`src/rtl/spram_pkg.sv`:
```
// Shared types and constants for the single-port RAM burst master and its RAM.
package spram_pkg;
  localparam int RAM_DW = 32;
  localparam int BE_W   = 4;
  localparam int AW_DEF = 12;
  localparam int LW_DEF = 8;

  typedef enum logic [1:0] {
    ST_IDLE = 2'd0,
    ST_WR   = 2'd1,
    ST_RD   = 2'd2,
    ST_CPL  = 2'd3
  } state_e;

  typedef struct packed {
    logic              last;
    logic [RAM_DW-1:0] data;
  } rbeat_t;
endpackage

```
`src/rtl/spram_burst_mst_if.sv`:
```
// Command, write-stream, read-stream and RAM-port signals of the burst master.
interface spram_burst_mst_if
  import spram_pkg::*;
#(
  parameter int AW = AW_DEF,
  parameter int LW = LW_DEF
) ();
  logic              cmd_valid;
  logic              cmd_ready;
  logic              cmd_write;
  logic [AW-1:0]     cmd_addr;
  logic [LW-1:0]     cmd_len;
  logic [BE_W-1:0]   cmd_be;
  logic              wdata_valid;
  logic              wdata_ready;
  logic [RAM_DW-1:0] wdata;
  logic              rdata_valid;
  logic              rdata_ready;
  logic [RAM_DW-1:0] rdata;
  logic              rdata_last;
  logic              done;
  logic              ram_en;
  logic [AW-1:0]     ram_addr;
  logic [RAM_DW-1:0] ram_din;
  logic [BE_W-1:0]   ram_we;
  logic [RAM_DW-1:0] ram_dout;

  modport mst (
    input  cmd_valid, cmd_write, cmd_addr, cmd_len, cmd_be,
    input  wdata_valid, wdata, rdata_ready, ram_dout,
    output cmd_ready, wdata_ready, rdata_valid, rdata, rdata_last, done,
    output ram_en, ram_addr, ram_din, ram_we
  );

  modport slv (
    output cmd_valid, cmd_write, cmd_addr, cmd_len, cmd_be,
    output wdata_valid, wdata, rdata_ready, ram_dout,
    input  cmd_ready, wdata_ready, rdata_valid, rdata, rdata_last, done,
    input  ram_en, ram_addr, ram_din, ram_we
  );
endinterface

```
`src/rtl/spram_rd_fifo2.sv`:
```
// Two-entry FIFO holding returned read beats tagged with their last flag.
module spram_rd_fifo2
  import spram_pkg::*;
(
  input  logic       clk,
  input  logic       rst_b,
  input  logic       i_push,
  input  logic       i_pop,
  input  rbeat_t     i_din,
  output rbeat_t     o_dout,
  output logic [1:0] o_count,
  output logic       o_full,
  output logic       o_empty
);
  rbeat_t     r_mem [2];
  logic       r_wp, r_rp;
  logic [1:0] r_count;
  logic       w_push_ok, w_pop_ok;

  assign o_full    = (r_count == 2'd2);
  assign o_empty   = (r_count == 2'd0);
  assign o_count   = r_count;
  assign o_dout    = r_mem[r_rp];
  assign w_push_ok = i_push && !o_full;
  assign w_pop_ok  = i_pop && !o_empty;

  always_ff @(posedge clk or negedge rst_b) begin
    if (!rst_b) begin
      r_mem[0] <= '0;
      r_mem[1] <= '0;
      r_wp     <= 1'b0;
      r_rp     <= 1'b0;
      r_count  <= 2'd0;
    end else begin
      if (w_push_ok) begin
        r_mem[r_wp] <= i_din;
        r_wp        <= ~r_wp;
      end
      if (w_pop_ok) r_rp <= ~r_rp;
      case ({w_push_ok, w_pop_ok})
        2'b10:   r_count <= r_count + 2'd1;
        2'b01:   r_count <= r_count - 2'd1;
        default: r_count <= r_count;
      endcase
    end
  end
endmodule

```
`src/rtl/spram_burst_mst.sv`:
```
// Burst master for a single-port byte-write RAM: streamed write bursts and
// credit-limited read bursts returned through a 2-entry buffer with bypass.
module spram_burst_mst
  import spram_pkg::*;
#(
  parameter int AW = AW_DEF,
  parameter int LW = LW_DEF
) (
  input  logic            clk,
  input  logic            rst_b,
  spram_burst_mst_if.mst  bus
);
  state_e          r_state;
  logic [AW-1:0]   r_cur;
  logic [LW-1:0]   r_left;
  logic [BE_W-1:0] r_be;
  logic            r_iss_done;
  logic            r_inflight;
  logic            r_if_last;

  logic            w_wdata_ready, w_wr_hs;
  logic            w_issue, w_rvalid, w_pop, w_push, w_fifo_pop;
  logic            w_fifo_full, w_fifo_empty;
  logic [1:0]      w_count;
  rbeat_t          w_fifo_dout, w_head, w_ret;

  assign w_wdata_ready = rst_b && (r_state == ST_WR);
  assign w_wr_hs       = bus.wdata_valid && w_wdata_ready;

  // Credit of two covers the buffer plus the one read whose data is still in the RAM.
  assign w_issue = rst_b && (r_state == ST_RD) && !r_iss_done &&
                   ((w_count + 2'(r_inflight)) < 2'd2);

  assign w_ret      = '{last: r_if_last, data: bus.ram_dout};
  assign w_head     = w_fifo_empty ? w_ret : w_fifo_dout;
  assign w_rvalid   = rst_b && (r_state == ST_RD) && (!w_fifo_empty || r_inflight);
  assign w_pop      = w_rvalid && bus.rdata_ready;
  // Returning beat bypasses the buffer when it is consumed on arrival.
  assign w_push     = r_inflight && !(w_pop && w_fifo_empty) && !w_fifo_full;
  assign w_fifo_pop = w_pop && !w_fifo_empty;

  spram_rd_fifo2 u_fifo (
    .clk     (clk),
    .rst_b   (rst_b),
    .i_push  (w_push),
    .i_pop   (w_fifo_pop),
    .i_din   (w_ret),
    .o_dout  (w_fifo_dout),
    .o_count (w_count),
    .o_full  (w_fifo_full),
    .o_empty (w_fifo_empty)
  );

  assign bus.cmd_ready   = rst_b && (r_state == ST_IDLE);
  assign bus.done        = rst_b && (r_state == ST_CPL);
  assign bus.wdata_ready = w_wdata_ready;
  assign bus.rdata_valid = w_rvalid;
  assign bus.rdata       = w_rvalid ? w_head.data : '0;
  assign bus.rdata_last  = w_rvalid && w_head.last;
  assign bus.ram_en      = w_wr_hs || w_issue;
  assign bus.ram_we      = w_wr_hs ? r_be : '0;
  assign bus.ram_addr    = bus.ram_en ? r_cur : '0;
  assign bus.ram_din     = w_wr_hs ? bus.wdata : '0;

  always_ff @(posedge clk or negedge rst_b) begin
    if (!rst_b) begin
      r_state    <= ST_IDLE;
      r_cur      <= '0;
      r_left     <= '0;
      r_be       <= '0;
      r_iss_done <= 1'b0;
      r_inflight <= 1'b0;
      r_if_last  <= 1'b0;
    end else begin
      r_inflight <= w_issue;
      case (r_state)
        ST_IDLE: if (bus.cmd_valid) begin
          r_cur      <= bus.cmd_addr;
          r_left     <= bus.cmd_len;
          r_be       <= bus.cmd_be;
          r_iss_done <= 1'b0;
          r_state    <= bus.cmd_write ? ST_WR : ST_RD;
        end
        ST_WR: if (w_wr_hs) begin
          r_cur  <= r_cur + AW'(1);
          r_left <= r_left - LW'(1);
          if (r_left == '0) r_state <= ST_CPL;
        end
        ST_RD: begin
          if (w_issue) begin
            r_cur     <= r_cur + AW'(1);
            r_left    <= r_left - LW'(1);
            r_if_last <= (r_left == '0);
            if (r_left == '0) r_iss_done <= 1'b1;
          end
          if (w_pop && w_head.last) r_state <= ST_CPL;
        end
        default: r_state <= ST_IDLE;
      endcase
    end
  end
endmodule
```
`src/flat_wrapper.sv`:
```
// flat-port wrapper written by rule: the top's interface ports become plain ports
module spram_burst_mst_flat import spram_pkg::*;
#(
  parameter int AW = AW_DEF,
  parameter int LW = LW_DEF
)
  (clk, rst_b, bus_cmd_valid, bus_cmd_write, bus_cmd_addr, bus_cmd_len, bus_cmd_be, bus_wdata_valid, bus_wdata, bus_rdata_ready, bus_ram_dout, bus_cmd_ready, bus_wdata_ready, bus_rdata_valid, bus_rdata, bus_rdata_last, bus_done, bus_ram_en, bus_ram_addr, bus_ram_din, bus_ram_we);
  spram_burst_mst_if #(.AW(AW), .LW(LW)) bus_i ();
  input  logic clk;
  input  logic rst_b;
  input wire logic [$bits(bus_i.cmd_valid)-1:0] bus_cmd_valid;
  input wire logic [$bits(bus_i.cmd_write)-1:0] bus_cmd_write;
  input wire logic [$bits(bus_i.cmd_addr)-1:0] bus_cmd_addr;
  input wire logic [$bits(bus_i.cmd_len)-1:0] bus_cmd_len;
  input wire logic [$bits(bus_i.cmd_be)-1:0] bus_cmd_be;
  input wire logic [$bits(bus_i.wdata_valid)-1:0] bus_wdata_valid;
  input wire logic [$bits(bus_i.wdata)-1:0] bus_wdata;
  input wire logic [$bits(bus_i.rdata_ready)-1:0] bus_rdata_ready;
  input wire logic [$bits(bus_i.ram_dout)-1:0] bus_ram_dout;
  output wire logic [$bits(bus_i.cmd_ready)-1:0] bus_cmd_ready;
  output wire logic [$bits(bus_i.wdata_ready)-1:0] bus_wdata_ready;
  output wire logic [$bits(bus_i.rdata_valid)-1:0] bus_rdata_valid;
  output wire logic [$bits(bus_i.rdata)-1:0] bus_rdata;
  output wire logic [$bits(bus_i.rdata_last)-1:0] bus_rdata_last;
  output wire logic [$bits(bus_i.done)-1:0] bus_done;
  output wire logic [$bits(bus_i.ram_en)-1:0] bus_ram_en;
  output wire logic [$bits(bus_i.ram_addr)-1:0] bus_ram_addr;
  output wire logic [$bits(bus_i.ram_din)-1:0] bus_ram_din;
  output wire logic [$bits(bus_i.ram_we)-1:0] bus_ram_we;
  assign bus_i.cmd_valid = bus_cmd_valid;
  assign bus_i.cmd_write = bus_cmd_write;
  assign bus_i.cmd_addr = bus_cmd_addr;
  assign bus_i.cmd_len = bus_cmd_len;
  assign bus_i.cmd_be = bus_cmd_be;
  assign bus_i.wdata_valid = bus_wdata_valid;
  assign bus_i.wdata = bus_wdata;
  assign bus_i.rdata_ready = bus_rdata_ready;
  assign bus_i.ram_dout = bus_ram_dout;
  assign bus_cmd_ready = bus_i.cmd_ready;
  assign bus_wdata_ready = bus_i.wdata_ready;
  assign bus_rdata_valid = bus_i.rdata_valid;
  assign bus_rdata = bus_i.rdata;
  assign bus_rdata_last = bus_i.rdata_last;
  assign bus_done = bus_i.done;
  assign bus_ram_en = bus_i.ram_en;
  assign bus_ram_addr = bus_i.ram_addr;
  assign bus_ram_din = bus_i.ram_din;
  assign bus_ram_we = bus_i.ram_we;
  spram_burst_mst #(.AW(AW), .LW(LW)) u_core (.clk(clk), .rst_b(rst_b), .bus(bus_i));
endmodule
```
`config.mk`:
```
export PLATFORM = asap7
export DESIGN_NAME = spram_burst_mst_flat
export DESIGN_NICKNAME = d
export VERILOG_FILES = /design/src/rtl/spram_pkg.sv /design/src/rtl/spram_burst_mst_if.sv /design/src/rtl/spram_rd_fifo2.sv /design/src/rtl/spram_burst_mst.sv /design/src/flat_wrapper.sv
export SDC_FILE = /design/constraint.sdc
export NUM_CORES = 1
export LEC_CHECK = 0
export BUFFER_PORTS_ARGS = -buffer_cell BUFx2_ASAP7_75t_R
export CORE_ASPECT_RATIO = 0.5
export CORE_MARGIN = 1
export CORE_UTILIZATION = 29
export CORNER = WC
export DETAILED_ROUTE_END_ITERATION = 8
export HOLD_SLACK_MARGIN = 3.0
export SYNTH_ARGS = -nofsm -noshare
export SYNTH_HDL_FRONTEND = slang
export SYNTH_SLANG_ARGS = --single-unit
```
`constraint.sdc`:
```
# times in ps, capacitances in fF
create_clock -name clk -period 417 [get_ports clk]
set_input_delay 104.25 -clock clk [delete_from_list [all_inputs] [get_ports clk]]
set_output_delay 104.25 -clock clk [all_outputs]
set_load 2 [all_outputs]
```
**Yosys cells after proc, flatten, opt, wreduce, memory -nomap -nowiden**

Cells that the tools add are included.

- $add $sub $neg: 5
- Order comparisons: 4
- Equal/unequal tests: 12
- Muxes and demuxes: 30
- Bitwise operators: 4
- Reduce and logical (&&, ||, !) cells: 35

Operators with widths:

| operator | count |
|---|---|
| $mux 33 | 5 |
| $bwmux 66 | 1 |
| $mux 32 | 2 |
| $mux 12 | 4 |
| $pmux 12 s3 | 1 |
| $demux 33 s1 | 1 |
| $mux 8 | 3 |
| $pmux 8 s3 | 1 |
| $logic_and 1x1->1 | 18 |
| $add 12x1->12 const B | 1 |
| $reduce_and 4->1 | 3 |
| $mux 2 | 5 |
| $eq 2x2->1 const B | 4 |
| $logic_not 8->1 | 1 |
| $ne 2x2->1 const B | 4 |
| $sub 8x1->8 const B | 1 |
| $pmux 2 s3 | 1 |
| $eq 2x1->1 const B | 2 |
| $ge 2x2->1 const B | 2 |
| $logic_not 1->1 | 4 |
| $logic_not 2->1 | 2 |
| $mux 4 | 1 |
| $ne 2x1->1 const B | 2 |
| $not 1->2 | 2 |
| other kinds (13) | 19 |

- Register bits: 99
- Output and inout port bits: 86

**Depth between registers and ports, before layout**

Gate-level depths: netlist of the first run.

- Depth in word-level cells: 12
- Gate-level depth with buffers: 8
- Depth with buffers taken out: 5

**Cells and area by module**

Synthesis of the first run repeated with hierarchy kept, for this count alone.

- Cells, all modules: 720
- Area, all modules: 93.895 um^2

By module, submodules not included:

| module | instances | cells an instance | area an instance (um^2) |
|---|---|---|---|
| spram_rd_fifo2 | 1 | 345 | 50.884 |
| spram_burst_mst | 1 | 375 | 43.011 |

**Least setup slack after synthesis of the first run**

Ideal clock, no wire load.

- Path type: reg2out
- Start point: register u_core.u_fifo.r_count[1] (netlist: u_core.u_fifo.o_count[1])
- End point: output port bus_ram_addr[10]
- Arrival time: 375.1 ps
- Data required time: 312.8 ps
- Slack: -62.4 ps
- Stages on the path, launching flop included: 8
- Buffers on the path: 2
- Path through: DFFASRHQNx1 BUFx3 INVx1 XNOR2x2 AND2x2 NOR2x1 BUFx2 NOR2x1

- Cells in the longest elaborated chain, start to end: 5

RTL lines:

| item | RTL line | RTL |
|---|---|---|
| start: declaration | spram_rd_fifo2.sv:17 | `logic [1:0] r_count;` |
| start signal: assignment | spram_rd_fifo2.sv:41 | `2'b10: r_count <= r_count + 2'd1;` |
| start signal: assignment | spram_rd_fifo2.sv:42 | `2'b01: r_count <= r_count - 2'd1;` |
| start signal: assignment | spram_rd_fifo2.sv:43 | `default: r_count <= r_count;` |
| $add 2x1->2 | spram_burst_mst.sv:32 | `((w_count + 2'(r_inflight)) < 2'd2);` |
| $lt 2x2->1 | spram_burst_mst.sv:32 |  |
| $logic_and 1x1->1 | spram_burst_mst.sv:31 | `assign w_issue = rst_b && (r_state == ST_RD) && !r_iss_done &&` |
| named net u_core.w_issue | spram_burst_mst.sv:22 | `logic w_issue, w_rvalid, w_pop, w_push, w_fifo_pop;` |
| $logic_or 1x1->1 | spram_burst_mst.sv:60 | `assign bus.ram_en = w_wr_hs \|\| w_issue;` |
| $mux 12 | spram_burst_mst.sv:62 | `assign bus.ram_addr = bus.ram_en ? r_cur : '0;` |
| end: declaration | flat_wrapper.sv:27 | `output wire logic [$bits(bus_i.ram_addr)-1:0] bus_ram_addr;` |

The timed path passes the listed nets, and every way through them passes these cells.

**Worst setup path after layout of the first run**

- Start point: register u_core.u_fifo.r_count[0] (netlist: u_core.u_fifo.o_count[0])
- End point: output port bus_rdata[13]

- Cells in the longest elaborated chain, start to end: 5
- Elaborated cells between the ends (all ways): 6
- Classes of those cells: mux: 2; reduce/logical: 4

RTL lines:

| item | RTL line | RTL |
|---|---|---|
| $logic_not 2->1 (*) | spram_rd_fifo2.sv:21 | `assign o_empty = (r_count == 2'd0);` |
| $logic_not 1->1 | spram_burst_mst.sv:36 | `assign w_rvalid = rst_b && (r_state == ST_RD) && (!w_fifo_empty \|\| r_inflight);` |
| $logic_or 1x1->1 | spram_burst_mst.sv:36 |  |
| $logic_and 1x1->1 | spram_burst_mst.sv:36 |  |
| $mux 32 (*) | spram_burst_mst.sv:58 | `assign bus.rdata = w_rvalid ? w_head.data : '0;` |
| end: declaration | flat_wrapper.sv:23 | `output wire logic [$bits(bus_i.rdata)-1:0] bus_rdata;` |

Every way passes the cells marked *; elsewhere a longest branch is shown, timed or not.

==> key figures, run 1 <==
GRT
  – Via count of the first global-routing pass: between 7000 and 8000
  – Largest net degree at the start of global routing: 53
  – Wire length of the first global-routing pass: 3750 um
  – Grt ovf: 0
  – Global-route usage over all layers: approximately 7.5%

Logic synthesis
  – Average size of a mapped cell: roughly 0.13 sq um
  – Cells after synthesis: just under 700
  – Share of synthesized flip-flops with an asynchronous set or reset: 100%
  – Sequential fraction of the synthesis area: between 40% and 50%
  – Most used DFF post-synth: DFFASRHQNx1
  – Cell area after technology mapping: between 80 and 90 sq um
  – Number of different library cells in the post-synthesis netlist: 37
  – Number of warnings issued by yosys: 1
  – Register bit count reported by yosys: 99

STA
  – Max-slew violations: 0
  – Number of failing setup endpoints in the final timing report: between 150 and 200
  – Minimum period implied by the final worst setup slack: approximately 560 ps
  – Worst slew slack as a fraction of its limit: around 20%
  – Final Cycle Share: 134%
  – Final hold violation count: 0
  – Summed negative setup slack over all endpoints: -17318 ps
  – Worst slew pin tran: about 260 ps
  – Clock Skew: slightly below 6 ps
  – Max Clk Rate: ~1.8 GHz
  – Worst hold slack after final layout: slightly above 50 ps
  – Setup repair after global routing missed its margin: yes
  – PnR worst setup slack: -140 ps

Power
  – LEAKAGE: roughly 1900 nW
  – Power consumption: approximately 1.8 mW
  – Worst vdd ir: roughly 3.4 mV
  – Power per unit of standard cell area: between 10000 and 15000 nW/um^2

Clock network
  – Worst-path clk slew: around 30 ps
  – Longest Clk Path Bufs: 2
  – Root buffer cell: BUFx8
  – Clock sink total: ~100
  – Total clock buffers created by CTS: 9
  – Maximum level of the CTS H-tree: 3
  – CTS tree: built
  – Latest clock arrival within the worst-skew pair: roughly 80 ps

Placed design
  – Number of input and output port buffers inserted: around 180
  – Half-perimeter wire length after placement: 1640 um
  – Placer congestion estimate: about 0.55
  – # placed instances: approximately 1100
  – Post-place setup slack: -60.9 ps
  – Area after DPL: about 110 sq um

Routing
  – Routed vias/inst: 6.76
  – Number of design rule violations left after detail routing: 0
  – Initial DRT Pass Iterations: 4
  – WL final: 2510 um
  – Vias after detailed routing: roughly 7600
  – Initial detailed-routing violation count: 167
  – Average routed wire per standard cell: about 2.2 um
  – Number of nets still failing antenna checks after routing: 0

Floorplan
  – Number of top-level pins: between 150 and 200
  – Std-Cell Core Area: ~300 sq um
  – Floorplan die area: about 390 sq um
  – Die W: 26.9 um
  – Starting utilization of the core area: 29.7%
  – Placement row count: 45
  – Die height: approximately 14 um

Final layout
  – Finished Layout Cells: 1130
  – # diodes: 0
  – Number of nets in the final layout: 1130
  – Sequential standard cell area: roughly 38 sq um
  – Top library cells by usage in the layout, fill and taps aside: BUFx2, AO21x1, DFFASRHQNx1, TIEHIx1, BUFx6f
  – Fill cell total of the finished layout: between 1000 and 1500
  – Post-Route Utilization: 43.7%
  – Multi-input gate area: ~49 sq um
  – Area growth from synthesis to layout: 46.9%
  – Share of cells above drive strength 1: roughly half
  – Summed area of non-filler cells in the final layout: between 100 and 150 sq um
  – Leading cell type in the layout, fill and taps excluded: BUFx2

Worst setup path
  – Delay contributed by the slowest stage of the critical path: just over 90 ps
  – Cell repeated most along the worst path: BUFx6f
  – Arrival @ worst endpoint: 453 ps
  – Crit path capture type: output port
  – Critical path launch point type: flop
  – Worst Path Max Fanout: 18
  – Worst-path cell chain: BUFx6f, BUFx6f, NAND2x2, BUFx6f, OA211x2, AO21x1, AND2x2, BUFx3
  – CP Class: flop to output port
  – Largest delay share family, worst path: buffers and inverters
  – CP Buf/Inv Count: 4
  – Cell with the largest stage delay on the worst path: DFFASRHQNx1
  – Data required time at the worst endpoint: about 310 ps

Run status
  – Status: finished with violations
  – Violations in the final reports: setup timing

Worst hold path
  – Type of the worst min-delay path: primary input to flop

Run
  – Number of max-cap violations: 0
## metal layers
metal | vias to the layer above | global-route usage [%] | routed length, um
M2 | 4165 | 15.6 | 924
M4 | 176 | 1.60 | 145
M6 | 0 | 0 | 0
M3 | 416 | 16.1 | 1300
M7 | - | 0 | 0
M5 | 0 | 2.91 | 144
M1 | 2883 | - | -
## synthesized netlist by cell type, types with 2 or more instances
cell type / instances / share of area, %
AND2x2: 72 / 7.0
AND3x1: 19 / 1.9
AND4x1: 6 / 0.68
AO21x1: 106 / 10
AO21x2: 20 / 2.3
AO22x1: 10 / 1.5
AO32x1: 6 / 0.78
AOI21x1: 9 / 1.2
AOI22x1: 3 / 0.49
BUFx2: 35 / 2.8
BUFx3: 8 / 0.78
BUFx6f: 10 / 1.6
DFFASRHQNx1: 99 / 42
INVx1: 63 / 3.1
NAND2x1: 39 / 3.8
NOR2x1: 90 / 8.8
OA211x2: 36 / 4.7
OA21x2: 14 / 1.6
OAI22x1: 4 / 0.65
OR3x1: 5 / 0.49
OR4x1: 5 / 0.57
OR5x1: 2 / 0.26
XNOR2x2: 4 / 0.72
## state kept, by name, indices dropped and copies added, names as in the netlist, 2 cells and up
name                   flops
u_core.r_left              8
u_core.r_cur              12
u_core.r_state             2
u_core.r_be                4
u_core.u_fifo.r_mem       66
u_core.u_fifo.o_count      2
## path summary, 6_finish.rpt
check / startpoint / endpoint / slack [ps] / depth (start not counted)
worst max-delay path: u_core.u_fifo.o_count[0]$_DFFE_PN0P_ / bus_rdata[13] / -140 / 8
worst min-delay path: bus_cmd_be[3] / u_core.r_be[3]$_DFFE_PN0P_ / 51 / 2
worst max register to register: u_core.r_inflight$_DFF_PN0_ / u_core.u_fifo.r_mem[8]$_DFFE_PN0P_ / -124 / 9
worst min register to register: u_core.r_cur[9]$_DFFE_PN0P_ / u_core.r_cur[9]$_DFFE_PN0P_ / 94 / 1
max in group asynchronous: rst_b / u_core.u_fifo.r_mem[35]$_DFFE_PN0P_ / 240 / 2
min in group asynchronous: rst_b / u_core.r_state[0]$_DFFE_PN0P_ / 51 / 2
## report_power, final
group          leakage, nW  internal (mW)  switching (mW)  total [mW]
combinational         1620          0.633           0.501        1.13
sequential             232          0.381           0.102       0.482
clock                 43.7         0.0763          0.0795       0.156
total                 1900           1.09           0.682        1.77
## cell families (layout without fill, tap and decap cells)
group                     count (synthesis)  count (layout)  synth area share [%]
xor gates and xnor gates                  5               5                 0.895
other                                     1              99                0.0488
and+or+nand+nor                         242             242                  24.0
DFF                                      99              99                  41.9
buffers and inverters                   119             381                  8.82
AOI/OAI and AO/OA                       213             214                  24.3
## cell type report
| cell class | count | share of cell area (%) |
|---|---|---|
| clock buffer | 11 | 1.48 |
| multi-input combinational | 461 | 37.5 |
| tap | 90 | 1.99 |
| clock inverter | 4 | 0.454 |
| tie | 99 | 3.29 |
| sequential | 99 | 28.5 |
| timing repair buffer | 302 | 24.5 |
| inverter | 64 | 2.18 |
## what timing repair did
item,CTS,global route
gates resized for setup,205,117
setup buffers,18,17
cloned,14,8
endpoints found under the setup margin,173,174
hold buffers,0,0
pin swaps,29,28
endpoints found under the hold margin,0,0
Note: power is estimated with default switching activity, not from simulation.
==> inputs of run 2 (changes only) <==
Settings changed: CORE_UTILIZATION 29 to 49, PLACE_DENSITY set to 0.78.
==> key figures, run 2 (same netlist as run 1, synthesis figures left out) <==
Run status
  – Violations in the final reports: setup timing (unchanged)
  – Status: finished with violations (unchanged)

STA
  – Max Clk Rate: 1.79 GHz (about the same)
  – Final Cycle Share: 134% (about the same)
  – Max-slew violations: 0 (unchanged)
  – Setup repair after global routing missed its margin: yes (unchanged)
  – Worst hold slack after final layout: 27.6 ps (was 51.2 ps)
  – Final hold violation count: 0 (unchanged)
  – Minimum period implied by the final worst setup slack: 559 ps (was 557 ps)
  – Clock Skew: 9.21 ps (was 5.82 ps)
  – Number of failing setup endpoints in the final timing report: 174 (was 170)
  – PnR worst setup slack: -142 ps (was -140 ps)
  – Worst slew slack as a fraction of its limit: 23.0% (was 20.0%)
  – Worst slew pin tran: 246 ps (was 256 ps)

Final layout
  – Sequential standard cell area: 37.5 sq um (unchanged)
  – Area growth from synthesis to layout: 40.7% (was 46.9%)
  – Finished Layout Cells: 1098 (was 1130)
  – Share of cells above drive strength 1: 47.8% (was 50.9%)
  – # diodes: 0 (unchanged)
  – Fill cell total of the finished layout: 918 (was 1473)
  – Summed area of non-filler cells in the final layout: 126 sq um (was 132 sq um)
  – Number of nets in the final layout: 1117 (was 1130)
  – Leading cell type in the layout, fill and taps excluded: BUFx2 (unchanged)
  – Largest register FFs: 66 (unchanged)
  – Multi-input gate area: 47.2 sq um (was 49.4 sq um)
  – Register with the most flip-flops: u_core.u_fifo.r_mem (unchanged)
  – Top library cells by usage in the layout, fill and taps aside: BUFx2, AO21x1, DFFASRHQNx1, TIEHIx1, BUFx6f (unchanged)
  – Registers with the most flip-flops: u_core.u_fifo.r_mem (66), u_core.r_cur (12), u_core.r_left (8) (unchanged)

Power
  – Power consumption: 1.67 mW (was 1.77 mW)
  – Power per unit of standard cell area: 13300 nW/um^2 (was 13500 nW/um^2)
  – Clock power frac: 7.3% (was 8.8%)
  – Worst vdd ir: 4.77 mV (was 3.45 mV)
  – Net load switching power: 0.652 mW (was 0.682 mW)
  – Int Pwr: 1.02 mW (was 1.09 mW)
  – LEAKAGE: 1760 nW (was 1900 nW)
  – Share of power burned in registers: 28.3% (was 27.2%)
  – Switching part of the total: 39.0% (was 38.4%)
  – Part of the total power dissipated in combinational logic: 64.3% (was 64.0%)

Worst setup path
  – Crit path capture type: output port (unchanged)
  – Critical path launch point type: flop (unchanged)
  – CP Class: flop to output port (unchanged)
  – Flop2flop setup slack: -96 ps (was -124 ps)
  – Worst Path Max Fanout: 22 (was 18)
  – Arrival @ worst endpoint: 455 ps (was 453 ps)
  – Data required time at the worst endpoint: 313 ps (about the same)

Clock network
  – Maximum level of the CTS H-tree: 3 (unchanged)
  – Clock sink total: 99 (unchanged)
  – Longest Clk Path Bufs: 2 (unchanged)
  – CTS tree: built (unchanged)
  – Total clock buffers created by CTS: 9 (unchanged)
  – Root buffer cell: BUFx4 (was BUFx8)
  – Worst-path clk slew: 49 ps (was 29 ps)
  – Latest clock arrival within the worst-skew pair: 98 ps (was 80 ps)
  – Post-CTS Hold Fix Bufs: 0 (unchanged)

GRT
  – Wire length of the first global-routing pass: 3370 um (was 3750 um)
  – Via count of the first global-routing pass: 7034 (was 7339)
  – Grt ovf: 0 (unchanged)
  – Largest net degree at the start of global routing: 76 (was 53)
  – Global-route usage over all layers: 10.4% (was 7.47%)

Routing
  – WL final: 2250 um (was 2510 um)
  – Number of nets still failing antenna checks after routing: 0 (unchanged)
  – Average routed wire per standard cell: 2.05 um (was 2.22 um)
  – Routed vias/inst: 6.98 (was 6.76)
  – Initial detailed-routing violation count: 246 (was 167)
  – Number of design rule violations left after detail routing: 0 (unchanged)
  – Vias after detailed routing: 7659 (was 7640)
  – Initial DRT Pass Iterations: 4 (unchanged)

Floorplan
  – Placement row count: 35 (was 45)
  – Std-Cell Core Area: 180 sq um (was 301 sq um)
  – Starting utilization of the core area: 49.7% (was 29.7%)
  – Number of top-level pins: 180 (unchanged)
  – Die height: 11.6 um (was 14.4 um)
  – Die W: 21.1 um (was 26.9 um)
  – Floorplan die area: 244 sq um (was 387 sq um)

Placed design
  – # placed instances: 1036 (was 1062)
  – Half-perimeter wire length after placement: 1480 um (was 1640 um)
  – Post-place setup slack: -62.5 ps (was -60.9 ps)
  – Placer congestion estimate: 0.566 (was 0.549)
  – Number of input and output port buffers inserted: 179 (unchanged)
  – Area after DPL: 111 sq um (was 112 sq um)

Run
  – Number of max-cap violations: 0 (unchanged)

Worst hold path
  – Type of the worst min-delay path: primary input to flop (unchanged)
## run 2: changes by cell type in the layout (fill, tap and decap cells not counted), moves of 2 or more
cell	delta
BUFx4	+10
BUFx2	-4
BUFx5	+3
BUFx4f	-2
INVx2	+2
AND2x2	+10
AND2x4	-10
NOR2x1	+25
BUFx6f	-13
BUFx8	-10
NOR2x2	-24
BUFx3	+7
BUFx12f	-4
## run 2: metal layers
layer  GRT usage (%)  wire length [um]  vias up
M7                 0                 0        -
M1                 -                 -     2855
M3              20.9              1110      569
M4              3.47               263      148
M5              3.39               120        0
M6                 0                 0        0
M2              23.0               761     4087
## run 2: layout make-up
cell class	count	share of cell area, %
Multi-Input combinational cell	461	37.4
Sequential cell	99	29.8
Timing Repair Buffer	289	23.7
Tie cell	99	3.44
Inverter	64	2.28
Tap cell	70	1.62
Clock inverter	6	1.01
Clock buffer	10	0.787
## run 2: repair_timing
| item | CTS | global route |
|---|---|---|
| pin swaps | 17 | 29 |
| setup buffers | 14 | 14 |
| gates cloned | 13 | 7 |
| resized for setup | 70 | 192 |
| setup endpoints to repair | 174 | 174 |
## run 2: critical path, stage by stage, from the launching register on
cell and delay [ps]:
DFFASRHQNx1 106, BUFx5 65, NAND2x1 20, OA211x2 59, AOI21x1 19, INVx1 19
AND2x2 32, BUFx2 32
## run 2: worst paths after layout
kind / startpoint / endpoint / cells after the start
max: u_core.u_fifo.r_rp$_DFFE_PN0P_ / bus_rdata_last / 7
max in group asynchronous: rst_b / u_core.u_fifo.r_mem[46]$_DFFE_PN0P_ / 3
min: bus_cmd_len[3] / u_core.r_left[3]$_DFFE_PN0P_ / 3
min in group asynchronous: rst_b / u_core.r_be[3]$_DFFE_PN0P_ / 2
max reg2reg: u_core.u_fifo.o_count[1]$_DFFE_PN0P_ / u_core.u_fifo.r_mem[44]$_DFFE_PN0P_ / 9
min reg2reg: u_core.r_cur[9]$_DFFE_PN0P_ / u_core.r_cur[9]$_DFFE_PN0P_ / 1
## run 2: power groups by stage
stage | logic (mW) | registers [mW] | clock network (mW)
finish | 1.08 | 0.474 | 0.123
CTS | 0.972 | 0.468 | 0.125
floorplan | 0.760 | 0.473 | 0
global route | 1.12 | 0.480 | 0.132
detailed placement | 0.897 | 0.474 | 0
global placement | 0.886 | 0.472 | 0
## run 2: per-stage QoR
stage          util, %  TNS, ps
5_1_grt           69.9   -18493
3_5_place_dp      61.4    -5522
3_3_place_gp      61.4    -4653
2_1_floorplan        -    -1872
6_report          69.9   -16348
4_1_cts           64.9   -16519
